## config.mk

```make
export PLATFORM = asap7
export DESIGN_NAME = sim_top
export DESIGN_NICKNAME = d
export VERILOG_FILES = /design/src/rtl/sim_top_pkg.sv /design/src/rtl/sim_uart_seq.sv /design/src/rtl/sim_top.sv
export SDC_FILE = /design/constraint.sdc
export NUM_CORES = 1
export LEC_CHECK = 0
export BUFFER_PORTS_ARGS = -buffer_cell BUFx2_ASAP7_75t_R
export CORE_MARGIN = 2
export CORE_UTILIZATION = 26
export CORNER = TC
export DETAILED_ROUTE_END_ITERATION = 12
export HOLD_SLACK_MARGIN = 5.0
export PLACE_DENSITY = 0.82
export SETUP_SLACK_MARGIN = 5.0
export SYNTH_ARGS = -nofsm -noshare
export SYNTH_HDL_FRONTEND = slang
export SYNTH_SLANG_ARGS = --single-unit
```

## constraint.sdc

```tcl
# times in ps, capacitances in fF
create_clock -name clock -period 280 [get_ports clock]
set_input_delay 56 -clock clock [delete_from_list [all_inputs] [get_ports clock]]
set_output_delay 56 -clock clock [all_outputs]
set_load 0.5 [all_outputs]
```

## src/rtl/sim_top_pkg.sv

```systemverilog
// Shared constants and types for the simulation top-level: boot banner text,
// the "no UART data" marker and the UART sequencer state encoding.
package sim_top_pkg;

  localparam int                        BANNER_LEN = 6;
  localparam logic [8*BANNER_LEN-1:0]   BANNER     = "HELLO\n";
  localparam logic [7:0]                UART_EMPTY = 8'hFF;

  typedef enum logic {
    UART_BANNER = 1'b0,
    UART_POLL   = 1'b1
  } uart_state_e;

  // The string literal stores its first character in the most significant byte.
  function automatic logic [7:0] banner_char(input logic [2:0] idx);
    return BANNER[8*(BANNER_LEN-1-int'(idx)) +: 8];
  endfunction

endpackage

```

## src/rtl/sim_uart_seq.sv

```systemverilog
// UART console sequencer: emits the boot banner one character per slot, then
// polls for input each slot and echoes any character that is not UART_EMPTY.
module sim_uart_seq
  import sim_top_pkg::*;
#(
  parameter int UART_GAP = 2
) (
  input  logic       clk,
  input  logic       rst_n,
  input  logic [7:0] in_ch,
  output logic       out_valid,
  output logic [7:0] out_ch,
  output logic       in_valid
);

  localparam int SW = $clog2(UART_GAP);

  uart_state_e   state_q, state_d;
  logic [SW-1:0] slot_cnt_q, slot_cnt_d;
  logic [2:0]    char_idx_q, char_idx_d;
  logic          out_valid_q, out_valid_d;
  logic [7:0]    out_ch_q, out_ch_d;
  logic          in_valid_q, in_valid_d;
  logic          slot_fire;

  always_comb begin
    slot_fire   = (slot_cnt_q == '0);
    slot_cnt_d  = (slot_cnt_q == SW'(UART_GAP-1)) ? '0 : slot_cnt_q + 1'b1;
    state_d     = state_q;
    char_idx_d  = char_idx_q;
    out_valid_d = 1'b0;
    out_ch_d    = out_ch_q;
    in_valid_d  = 1'b0;
    case (state_q)
      UART_BANNER: begin
        if (slot_fire) begin
          out_valid_d = 1'b1;
          out_ch_d    = banner_char(char_idx_q);
          char_idx_d  = char_idx_q + 3'd1;
          if (char_idx_q == 3'(BANNER_LEN-1)) begin
            state_d = UART_POLL;
          end
        end
      end
      UART_POLL: begin
        if (slot_fire) begin
          in_valid_d = 1'b1;
        end
        // The poll cycle ends on the edge where the request strobe is still high.
        if (in_valid_q && (in_ch != UART_EMPTY)) begin
          out_valid_d = 1'b1;
          out_ch_d    = in_ch;
        end
      end
      default: state_d = UART_BANNER;
    endcase
  end

  always_ff @(posedge clk) begin
    if (!rst_n) begin
      state_q     <= UART_BANNER;
      slot_cnt_q  <= '0;
      char_idx_q  <= '0;
      out_valid_q <= 1'b0;
      out_ch_q    <= '0;
      in_valid_q  <= 1'b0;
    end else begin
      state_q     <= state_d;
      slot_cnt_q  <= slot_cnt_d;
      char_idx_q  <= char_idx_d;
      out_valid_q <= out_valid_d;
      out_ch_q    <= out_ch_d;
      in_valid_q  <= in_valid_d;
    end
  end

  assign out_valid = out_valid_q;
  assign out_ch    = out_ch_q;
  assign in_valid  = in_valid_q;

endmodule

```

## src/rtl/sim_top.sv

```systemverilog
// Simulation stand-in for the SoC: cycle counter, difftest commit ticker, perf
// counters and UART console. Define SIMTOP_LOG_EN to enable windowed logging.
module sim_top
  import sim_top_pkg::*;
#(
  parameter int COMMIT_INTERVAL = 4,
  parameter int UART_GAP        = 2
) (
  input  logic        clock,
  input  logic        reset,
  input  logic [63:0] io_logCtrl_log_begin,
  input  logic [63:0] io_logCtrl_log_end,
  input  logic [63:0] io_logCtrl_log_level,
  input  logic        io_perfInfo_clean,
  input  logic        io_perfInfo_dump,
  output logic        io_uart_out_valid,
  output logic [7:0]  io_uart_out_ch,
  output logic        io_uart_in_valid,
  input  logic [7:0]  io_uart_in_ch,
  output logic        difftest_step
);

  localparam int DW = $clog2(COMMIT_INTERVAL);

  logic [63:0]   cycle_cnt_q, cycle_cnt_d;
  logic [DW-1:0] div_cnt_q, div_cnt_d;
  logic          step_q, step_d;
  logic [31:0]   commit_cnt_q, commit_cnt_d;
  logic [31:0]   uart_tx_cnt_q, uart_tx_cnt_d;
  logic          div_wrap;

  sim_uart_seq #(.UART_GAP(UART_GAP)) u_uart (
    .clk       (clock),
    .rst_n     (reset),
    .in_ch     (io_uart_in_ch),
    .out_valid (io_uart_out_valid),
    .out_ch    (io_uart_out_ch),
    .in_valid  (io_uart_in_valid)
  );

  always_comb begin
    div_wrap      = (div_cnt_q == DW'(COMMIT_INTERVAL-1));
    cycle_cnt_d   = cycle_cnt_q + 64'd1;
    div_cnt_d     = div_wrap ? '0 : div_cnt_q + 1'b1;
    step_d        = div_wrap;
    commit_cnt_d  = commit_cnt_q + {31'd0, div_wrap};
    uart_tx_cnt_d = uart_tx_cnt_q + {31'd0, io_uart_out_valid};
    // Clean wins over any increment landing on the same edge.
    if (io_perfInfo_clean) begin
      commit_cnt_d  = '0;
      uart_tx_cnt_d = '0;
    end
  end

  always_ff @(posedge clock) begin
    if (!reset) begin
      cycle_cnt_q   <= '0;
      div_cnt_q     <= '0;
      step_q        <= 1'b0;
      commit_cnt_q  <= '0;
      uart_tx_cnt_q <= '0;
    end else begin
      cycle_cnt_q   <= cycle_cnt_d;
      div_cnt_q     <= div_cnt_d;
      step_q        <= step_d;
      commit_cnt_q  <= commit_cnt_d;
      uart_tx_cnt_q <= uart_tx_cnt_d;
    end
  end

  assign difftest_step = step_q;

`ifndef SYNTHESIS
  // Registered values are pre-edge, so a same-edge clean still dumps old counts.
  always_ff @(posedge clock) begin
    if (reset && io_perfInfo_dump) begin
      $display("[perf] cycle=%0d commit_cnt=%0d uart_tx_cnt=%0d",
               cycle_cnt_q, commit_cnt_q, uart_tx_cnt_q);
    end
  end
`endif

`ifdef SIMTOP_LOG_EN
  logic log_active;
  assign log_active = (cycle_cnt_q >= io_logCtrl_log_begin) &&
                      (cycle_cnt_q <  io_logCtrl_log_end);

`ifndef SYNTHESIS
  always_ff @(posedge clock) begin
    if (reset && log_active) begin
      if (step_q) begin
        $display("commit %0d @ %0d", commit_cnt_q, cycle_cnt_q);
      end
      if (io_uart_out_valid && (io_logCtrl_log_level >= 64'd1)) begin
        $display("uart 0x%02h @ %0d", io_uart_out_ch, cycle_cnt_q);
      end
    end
  end
`endif
`else
  logic unused_log;
  assign unused_log = ^{io_logCtrl_log_begin, io_logCtrl_log_end, io_logCtrl_log_level};
`endif

endmodule

```

==> metrics.md, run 1 <==
| Metric | Value |
|---|---|
| Yosys warnings | `1` |
| Final hold viol count | `0` |
| Routed Antenna Nets | `0` |
| Yosys reg bits | `18` |
| Buffering stage count on the worst path with inverters included | `1` |
| Die span in x | `11.0 µm` |
| Setup TNS | `0 ps` |
| Syn nets | `305` |
| Crit-path most repeated cell | `AO21x2` |
| Leading cell types by total area after synthesis | `DFFHQNx1 (42%), AND2x2 (6.9%), INVx1 (6.6%), OA21x2 (6.5%), AND3x1 (4.8%)` |
| VDD IR max | `1.59 mV` |
| Endpoints failing setup | `0` |
| Synth cell types | `23` |
| Num Clock Sinks | `18` |
| Setup Skew | `3.04 ps` |
| # fillers | `224` |
| Critical Path, Cell by Cell | `BUFx3 -> OR2x2 -> AO21x2 -> NAND2x2 -> AO21x2` |
| Post-DP HPWL | `201 µm` |
| Final period util | `79.0%` |
| Io pins | `215` |
| RSZ-0062 raised after global routing | `false` |
| Pre-CTS setup slack | `53.8 ps` |
| Crit path launch type | `register` |
| Root buffer cell | `BUFx2` |
| Sequential cell area fraction in the yosys report | `41.5%` |
| MaxCap Viol Count | `0` |
| Cts bufs inserted | `3` |
| Relative slew slack | `73.5%` |
| Drt first pass iters | `2` |
| Required @ worst endpoint | `314 ps` |
| Global placement routability congestion | `0.509` |
| CTS tree | `done` |
| Fin nets | `327` |
| Overflow after GRT | `0` |
| Core Area | `46.7 µm²` |
| Leakage power | `13.8 nW` |
| Max Root-Sink Buffers | `2` |
| Clk pin slew, worst setup/hold paths | `29 ps` |
| DR DRC count | `0` |
| Status | `finished, final reports clean` |
| Die span in y | `11.0 µm` |
| Vias/cell | `5.09` |
| CP top delay family | `compound AO/OA/AOI/OAI gates` |
| Worst min path class | `input pin to register` |
| Power per Cell Area | `9670 nW/µm²` |
| Rows | `25` |
| Largest net degree at the start of global routing | `23` |
| Initial Util | `27.1%` |
| First-pass GRT wire length | `397 µm` |
| Die area | `120 µm²` |
| Tot GR Track Use | `2.51%` |
| Crit path time final | `221 ps` |
| Routed wire length on M3 | `102 µm` |
| Port-buffer cells | `20` |
| WL M2 | `103 µm` |
| Netlist Area Pre-Place | `12.6 µm²` |
| DR vias | `871` |
| Antenna cell count | `0` |
| Actual slew at the worst max-slew pin | `84.9 ps` |
| Leading area contributor after synthesis | `DFFHQNx1` |
| WP data arrival | `255 ps` |
| Crit-path slowest cell | `DFFHQNx1` |
| Post-synth top area share | `41.5%` |
| Htree depth | `1` |
| Top Layer Used | `M5` |
| Worst Slack Setup Final | `58.8 ps` |
| WL/cell | `1.42 µm` |
| Crit end category | `register` |
| Post-CTS setup buffer count | `0` |
| DR WL M4 | `26 µm` |
| Mean Syn Cell Area | `0.125 µm²` |
| Primary FF master, synth | `DFFHQNx1` |
| Clock Latency Late Sink | `44 ps` |
| Layout cell share with drive strength beyond 1 | `49.6%` |
| Kind of critical path | `register to register` |
| Most common cell in the netlist | `INVx1` |
| Drt first-iter violations | `11` |
| Fmax | `4520 MHz` |
| Synth top cells by count | `INVx1 (19), DFFHQNx1 (18), AND2x2 (10), OA21x2 (8), AND3x1 (7)` |
| Largest stage delay on the critical path | `60 ps` |
| Area grow syn2layout | `22.4%` |
| Reg area | `5.25 µm²` |
| Multi-input logic area | `6.08 µm²` |
| Util after Layout | `33.2%` |
| Worst-path fanout max | `12` |
| Async set-reset flop share out of synthesis | `0%` |
| Post-synthesis cell count | `101` |
| Vias in the first global route | `832` |
| Total wire length | `243 µm` |
| # hold bufs at CTS | `0` |
| Final-report max-slew violation count | `0` |
| Post-CTS sizing | `0` |
-- cell type report --
| class | count | share of cell area [%] |
|---|---|---|
| inverter | 19 | 5.37 |
| timing repair buffer | 22 | 10.6 |
| multi-input combinational | 59 | 39.3 |
| clock buffer | 3 | 1.41 |
| tap | 50 | 9.43 |
| sequential | 18 | 33.9 |
-- layer usage --
layer  up-vias  GRT usage [%]
M1         365              -
M2         457           5.17
M3          36           4.49
M4          13           1.80
M5           0          0.843
M6           0              0
M7           -              0
-- flip-flops by register name (all words and copies together) (netlist names) --
name / flops
u_uart.in_valid: 1
u_uart.slot_cnt_q: 1
difftest_step: 1
u_uart.out_valid: 1
div_cnt_q: 2
u_uart.char_idx_q: 3
u_uart.out_ch: 8
u_uart.state_q: 1
-- tightest hold or removal path, delay by kind of cell --
family,cells,cell delay (ps)
AOI/OAI and AO/OA,1,23
buffers and inverters,2,25
and+or+nand+nor,1,10
-- cells by family (layout without fill, tap and decap cells) --
family / count (synthesis) / count (layout) / synth area share (%)
AND/OR/NAND/NOR: 34 / 34 / 25.6
buffers and inverters: 24 / 44 / 10.4
AO/OA/AOI/OAI: 20 / 20 / 16.1
flip-flops: 18 / 18 / 41.5
XOR/XNOR: 5 / 5 / 6.34
-- worst paths after layout --
| check | startpoint | endpoint | slack, ps | cells after the start |
|---|---|---|---|---|
| worst min-delay path | io_uart_in_ch[5] | u_uart.out_ch[5]$_SDFFE_PN0P_ | 51 | 4 |
| worst max register to register | u_uart.state_q$_SDFF_PN0_ | u_uart.out_ch[6]$_SDFFE_PN0P_ | 59 | 5 |
| worst max-delay path | u_uart.state_q$_SDFF_PN0_ | u_uart.out_ch[6]$_SDFFE_PN0P_ | 59 | 5 |
| worst min register to register | div_cnt_q[1]$_SDFF_PP0_ | difftest_step$_SDFF_PN0_ | 63 | 2 |
-- cell usage in the layout (no fill, tap or decap) --
cell type  Yosys  final
BUFx2          3     23
INVx1         19     19
DFFHQNx1      18     18
AND2x2        10     10
OA21x2         8      8
AND3x1         7      7
AND4x1         6      6
AO21x2         4      4
AO21x1         4      4
NOR2x1         3      3
XNOR2x2        3      3
XOR2x2         2      2
OR2x4          2      2
OA211x2        2      2
AND4x2         2      2
BUFx3          0      2
NAND2x1        1      1
OR2x2          1      1
NAND2x2        1      1
OR3x1          1      1
OAI21x1        1      1
AOI21x1        1      1
-- metrics by stage --
stage	total power [mW]	std cells	hold WS, ps	cell area (µm²)
floorplan	0.113	101	61.8	12.6
global placement	0.120	168	63.6	15.3
detailed placement	0.120	168	64.3	15.3
CTS	0.150	171	51.3	15.5
global route	0.154	171	50.0	15.5
finish	0.150	171	51.4	15.5
-- power by group --
part	leakage, nW	internal (mW)	switching [mW]
Clock	0.205	0.0112	0.0221
Combinational	9.59	0.0179	0.0122
Sequential	4.03	0.0821	0.00412
Total	13.8	0.111	0.0384
Power figures use the tool's default switching activity.
==> inputs of run 2 (changes only) <==
--- a/config.mk
+++ b/config.mk
@@ -7,11 +7,11 @@
 export LEC_CHECK = 0
 export BUFFER_PORTS_ARGS = -buffer_cell BUFx2_ASAP7_75t_R
 export CORE_MARGIN = 2
-export CORE_UTILIZATION = 26
+export CORE_UTILIZATION = 23
 export CORNER = TC
 export DETAILED_ROUTE_END_ITERATION = 12
 export HOLD_SLACK_MARGIN = 5.0
-export PLACE_DENSITY = 0.82
+export PLACE_DENSITY = 0.77
 export SETUP_SLACK_MARGIN = 5.0
 export SYNTH_ARGS = -nofsm -noshare
 export SYNTH_HDL_FRONTEND = slang
==> constraint.sdc (replaced) <==
# times in ps, capacitances in fF
create_clock -name clock -period 190 [get_ports clock]
set_input_delay 38 -clock clock [delete_from_list [all_inputs] [get_ports clock]]
set_output_delay 38 -clock clock [all_outputs]
set_load 0.5 [all_outputs]
==> metrics.md, run 2 (synthesis gave the netlist of run 1 again) <==
| Metric | Value |
|---|---|
| Clock Latency Late Sink | `45 ps` |
| Fin nets | `342` |
| Crit path time final | `193 ps` |
| Area grow syn2layout | `35.4%` |
| WP data arrival | `226 ps` |
| CP top delay family | `simple AND/OR/NAND/NOR gates` |
| Drt first-iter violations | `22` |
| Actual slew at the worst max-slew pin | `56.9 ps` |
| Final-report max-slew violation count | `0` |
| Buffering stage count on the worst path with inverters included | `1` |
| Final period util | `101%` |
| CTS tree | `done` |
| MaxCap Viol Count | `0` |
| Crit path launch type | `register` |
| WL/cell | `1.37 µm` |
| Final hold viol count | `0` |
| Overflow after GRT | `0` |
| Worst Slack Setup Final | `-2.70 ps` |
| Root buffer cell | `BUFx2` |
| Fmax | `5190 MHz` |
| Die span in y | `11.4 µm` |
| Worst-path fanout max | `4` |
| Reg area | `5.25 µm²` |
| Num Clock Sinks | `18` |
| RSZ-0062 raised after global routing | `true` |
| Initial Util | `24.5%` |
| Crit end category | `register` |
| Total wire length | `258 µm` |
| Clk pin slew, worst setup/hold paths | `31 ps` |
| Kind of critical path | `register to register` |
| Max Root-Sink Buffers | `2` |
| # fillers | `243` |
| Critical Path, Cell by Cell | `BUFx3 -> NAND2x2 -> OR3x1 -> XNOR2x2 -> AND2x2` |
| Cts bufs inserted | `3` |
| Inst Count DP | `184` |
| Largest stage delay on the critical path | `58 ps` |
| Layout cell share with drive strength beyond 1 | `56.6%` |
| Seq pwr share | `55.0%` |
| Relative slew slack | `82.2%` |
| Largest net degree at the start of global routing | `17` |
| Violated checks | `setup timing` |
| Clock power share | `21.5%` |
| Internal cell power | `0.170 mW` |
| Core Area | `51.6 µm²` |
| DR vias | `899` |
| Pre-CTS setup slack | `-14.9 ps` |
| Final Power | `0.229 mW` |
| Gate power share | `23.5%` |
| NetSw | `0.0588 mW` |
| Leakage power | `16.5 nW` |
| Most frequent cells in the layout | `BUFx2 (22), DFFHQNx1 (18), INVx1 (17)` |
| Max FFs per register | `8` |
| Setup TNS | `-5.52 ps` |
| Multi-input logic area | `6.34 µm²` |
| DR DRC count | `0` |
| Worst min path class | `input pin to register` |
| Setup Skew | `4.24 ps` |
| Routed Antenna Nets | `0` |
| Worst hold slack | `29.9 ps` |
| Finished Layout Cells | `188` |
| Post-DP Area | `16.5 µm²` |
| Die area | `130 µm²` |
| Endpoints failing setup | `4` |
| Power per Cell Area | `13,400 nW/µm²` |
| Die span in x | `11.4 µm` |
| Commonest non-fill, non-tap cell in the layout | `BUFx2` |
| Status | `finished, violations left` |
| VDD IR max | `2.83 mV` |
| Crit-path slowest cell | `DFFHQNx1` |
| Port-buffer cells | `20` |
| Post-DP HPWL | `195 µm` |
| Drt first pass iters | `4` |
| Htree depth | `1` |
| Tot GR Track Use | `2.44%` |
| First-pass GRT wire length | `408 µm` |
| Cell area after layout | `17.1 µm²` |
| Vias/cell | `4.78` |
| Vias in the first global route | `860` |
| Antenna cell count | `0` |
| Rows | `26` |
| Util after Layout | `33.2%` |
| Switching Fraction | `25.7%` |
| Post-CTS setup buffer count | `0` |
| Io pins | `215` |
| Global placement routability congestion | `0.510` |
| Required @ worst endpoint | `223 ps` |
## run 2: per-layer routing
metal / track usage [%] / wire, µm
M5: 0.490 / 6
M3: 3.76 / 98
M6: 0 / 0
M2: 5.24 / 113
M4: 2.63 / 41
M7: 0 / 0
## run 2: path summary, 6_finish.rpt
| path | startpoint | endpoint | slack [ps] | depth (start not counted) |
|---|---|---|---|---|
| max reg2reg | u_uart.state_q$_SDFF_PN0_ | u_uart.char_idx_q[2]$_SDFFE_PN0P_ | -3 | 5 |
| max | u_uart.state_q$_SDFF_PN0_ | u_uart.char_idx_q[2]$_SDFFE_PN0P_ | -3 | 5 |
| min reg2reg | div_cnt_q[1]$_SDFF_PP0_ | difftest_step$_SDFF_PN0_ | 63 | 2 |
| min | reset | u_uart.state_q$_SDFF_PN0_ | 30 | 2 |
## run 2: what timing repair did
action                     CTS  global route
hold buffers                 0             0
gates resized for setup      6             1
pin swaps                    5             0
setup endpoints to repair   12            12
gates cloned                 1             0
## run 2: cell type report
cell class                 instances  area share (%)
clock buffer                       3            1.28
inverter                          19            5.03
multi-input combinational         60            37.1
sequential                        18            30.7
tap                               52            8.86
timing repair buffer              36            17.1
## run 2: power by group through the flow
stage / Clock (mW) / Sequential (mW) / Combinational [mW]
global route: 0.0540 / 0.126 / 0.0566
global placement: 0 / 0.130 / 0.0531
floorplan: 0 / 0.130 / 0.0368
finish: 0.0493 / 0.126 / 0.0537
CTS: 0.0506 / 0.126 / 0.0542
detailed placement: 0 / 0.130 / 0.0532
## run 2: worst register-to-register path, delay by kind of cell (launching register included)
family / cells / stage delay (ps)
xor gates and xnor gates: 1 / 31
and+or+nand+nor: 3 / 66
buffers and inverters: 1 / 26
DFF: 1 / 58
==> inputs of run 3 (changes only) <==
==> constraint.sdc (replaced) <==
# times in ps, capacitances in fF
create_clock -name clock -period 190 [get_ports clock]
set_input_delay 38 -clock clock [delete_from_list [all_inputs] [get_ports clock]]
set_output_delay 38 -clock clock [all_outputs]
set_load 10 [all_outputs]
==> metrics.md, run 3 (synthesis gave the netlist of run 1 again) <==
| Metric | Value |
|---|---|
| Actual slew at the worst max-slew pin | `55.5 ps` |
| Max FFs per register | `8` |
| Die span in x | `11.4 µm` |
| RSZ-0062 raised after global routing | `true` |
| Finished Layout Cells | `188` |
| Required @ worst endpoint | `223 ps` |
| Crit path time final | `194 ps` |
| Kind of critical path | `register to register` |
| Core Area | `51.6 µm²` |
| Post-DP Area | `16.4 µm²` |
| Routed Antenna Nets | `0` |
| Endpoints failing setup | `2` |
| Tot GR Track Use | `2.49%` |
| Worst setup path end | `u_uart.char_idx_q[2]$_SDFFE_PN0P_` |
| FF-to-FF setup slack | `-4 ps` |
| # hold bufs at CTS | `0` |
| First-pass GRT wire length | `414 µm` |
| Initial Util | `24.5%` |
| Overflow after GRT | `0` |
| Htree depth | `1` |
| Layout cell share with drive strength beyond 1 | `60.3%` |
| Rows | `26` |
| WL M2 | `110 µm` |
| VDD IR max | `2.81 mV` |
| Commonest non-fill, non-tap cell in the layout | `DFFHQNx1` |
| Port-buffer cells | `20` |
| Worst r2r path cells | `5` |
| Pre-CTS setup slack | `-16.1 ps` |
| Routed wire length on M3 | `105 µm` |
| Total wire length | `265 µm` |
| Global placement routability congestion | `0.512` |
| FF-to-FF End | `u_uart.char_idx_q[2]$_SDFFE_PN0P_` |
| Worst-path fanout max | `4` |
| Internal cell power | `0.176 mW` |
| Num Clock Sinks | `18` |
| Switching Fraction | `29.4%` |
| WP data arrival | `227 ps` |
| Seq pwr share | `50.8%` |
| Crit path launch | `u_uart.state_q$_SDFF_PN0_` |
| Clock power share | `19.6%` |
| Worst min path class | `input pin to register` |
| R2r startpoint | `u_uart.state_q$_SDFF_PN0_` |
| Die area | `130 µm²` |
| Fmax | `5160 MHz` |
| Area grow syn2layout | `41.8%` |
| Leakage power | `18.9 nW` |
| Cts bufs inserted | `3` |
| Setup Skew | `3.86 ps` |
| Gate power share | `29.6%` |
| Inst Count DP | `183` |
| DR WL M4 | `42 µm` |
| Max Root-Sink Buffers | `2` |
| CTS tree | `done` |
| Largest net degree at the start of global routing | `17` |
| Status | `finished, violations left` |
| Most frequent cells in the layout | `DFFHQNx1 (18), BUFx3 (16), INVx1 (12), BUFx2 (12), BUFx6f (11)` |
| Drt first-iter violations | `6` |
| Final-report max-slew violation count | `0` |
| Vias in the first global route | `895` |
| Drt first pass iters | `2` |
| MaxCap Viol Count | `0` |
| Crit path launch type | `register` |
| Antenna cell count | `0` |
| Crit end category | `register` |
| Vias/cell | `4.82` |
| WL/cell | `1.41 µm` |
| Die span in y | `11.4 µm` |
| Clk pin slew, worst setup/hold paths | `30 ps` |
| Relative slew slack | `82.6%` |
| Io pins | `215` |
| Cell area after layout | `17.9 µm²` |
| Post-DP HPWL | `201 µm` |
| Worst Slack Setup Final | `-3.86 ps` |
| Violated checks | `setup timing` |
| Fin nets | `342` |
| Final hold viol count | `0` |
| DR vias | `907` |
| Final period util | `102%` |
| DR DRC count | `0` |
| Root buffer cell | `BUFx2` |
| Power per Cell Area | `13,900 nW/µm²` |
| Clock Latency Late Sink | `44 ps` |
| NetSw | `0.0732 mW` |
==> run 3: cell count changes in the layout (fill, tap and decap cells not counted) <==
| cell | before | now |
|---|---|---|
| BUFx2 | 22 | 12 |
| BUFx6f | 1 | 11 |
| INVx1 | 17 | 12 |
| INVx2 | 2 | 7 |
==> run 3: what timing repair did <==
item / CTS / global route
pin swaps: 5 / 3
setup endpoints to repair: 22 / 20
resized for setup: 23 / 18
setup buffers: 1 / 0
gates cloned: 1 / 0
==> run 3: stage by stage <==
step | TNS [ps] | util (%) | power [mW] | hold WS [ps]
after floorplan | -118 | - | 0.180 | 61.8
after global placement | -87.9 | 31.9 | 0.197 | 62.6
after detailed placement | -101 | 31.9 | 0.198 | 64.2
after CTS | -5.28 | 33.9 | 0.247 | 28.9
after global routing | -27.6 | 34.8 | 0.257 | 27.8
final | -5.47 | 34.8 | 0.249 | 30.0
==> run 3: area by class of cell <==
cell class              instances  area, µm²
clock buffers                   3      0.219
inverters                      19      0.933
fillers                       246       33.6
multi-input cells              60       6.34
repair buffers                 36       3.66
flip-flops and latches         18       5.25
well taps                      52       1.52
==> run 3: critical path, cell delays in order, from the launching register on <==
cell      delay, ps
DFFHQNx1         59
BUFx3            26
NAND2x2          12
OR3x1            35
XNOR2x2          30
AND2x2           19
==> run 3: per-layer routing <==
metal	GRT usage (%)	share of wire, %
M2	5.25	42
M3	3.85	40
M4	2.57	16
M5	0.705	2.3
M6	0	0
M7	0	0
==> run 3: worst min-delay path by stage <==
| stage | from | cells past startpoint | slack (ps) | end |
|---|---|---|---|---|
| 3_5_place_dp | div_cnt_q[1]$_SDFF_PP0_ | 2 | 64 | difftest_step$_SDFF_PN0_ |
| 5_1_grt | reset | 2 | 28 | u_uart.state_q$_SDFF_PN0_ |
| 3_3_place_gp | div_cnt_q[1]$_SDFF_PP0_ | 2 | 63 | difftest_step$_SDFF_PN0_ |
| 6_report | reset | 2 | 30 | u_uart.state_q$_SDFF_PN0_ |
| 4_1_cts | reset | 2 | 29 | u_uart.state_q$_SDFF_PN0_ |
| 2_1_floorplan | div_cnt_q[1]$_SDFF_PP0_ | 2 | 62 | difftest_step$_SDFF_PN0_ |
==> run 3: power by group through the flow <==
stage                     Clock, mW  Sequential (mW)  Combinational (mW)
after floorplan                   0            0.130              0.0506
after global placement            0            0.130              0.0670
after detailed placement          0            0.130              0.0671
after CTS                    0.0509            0.126              0.0705
after global routing         0.0536            0.127              0.0767
final                        0.0486            0.126              0.0736
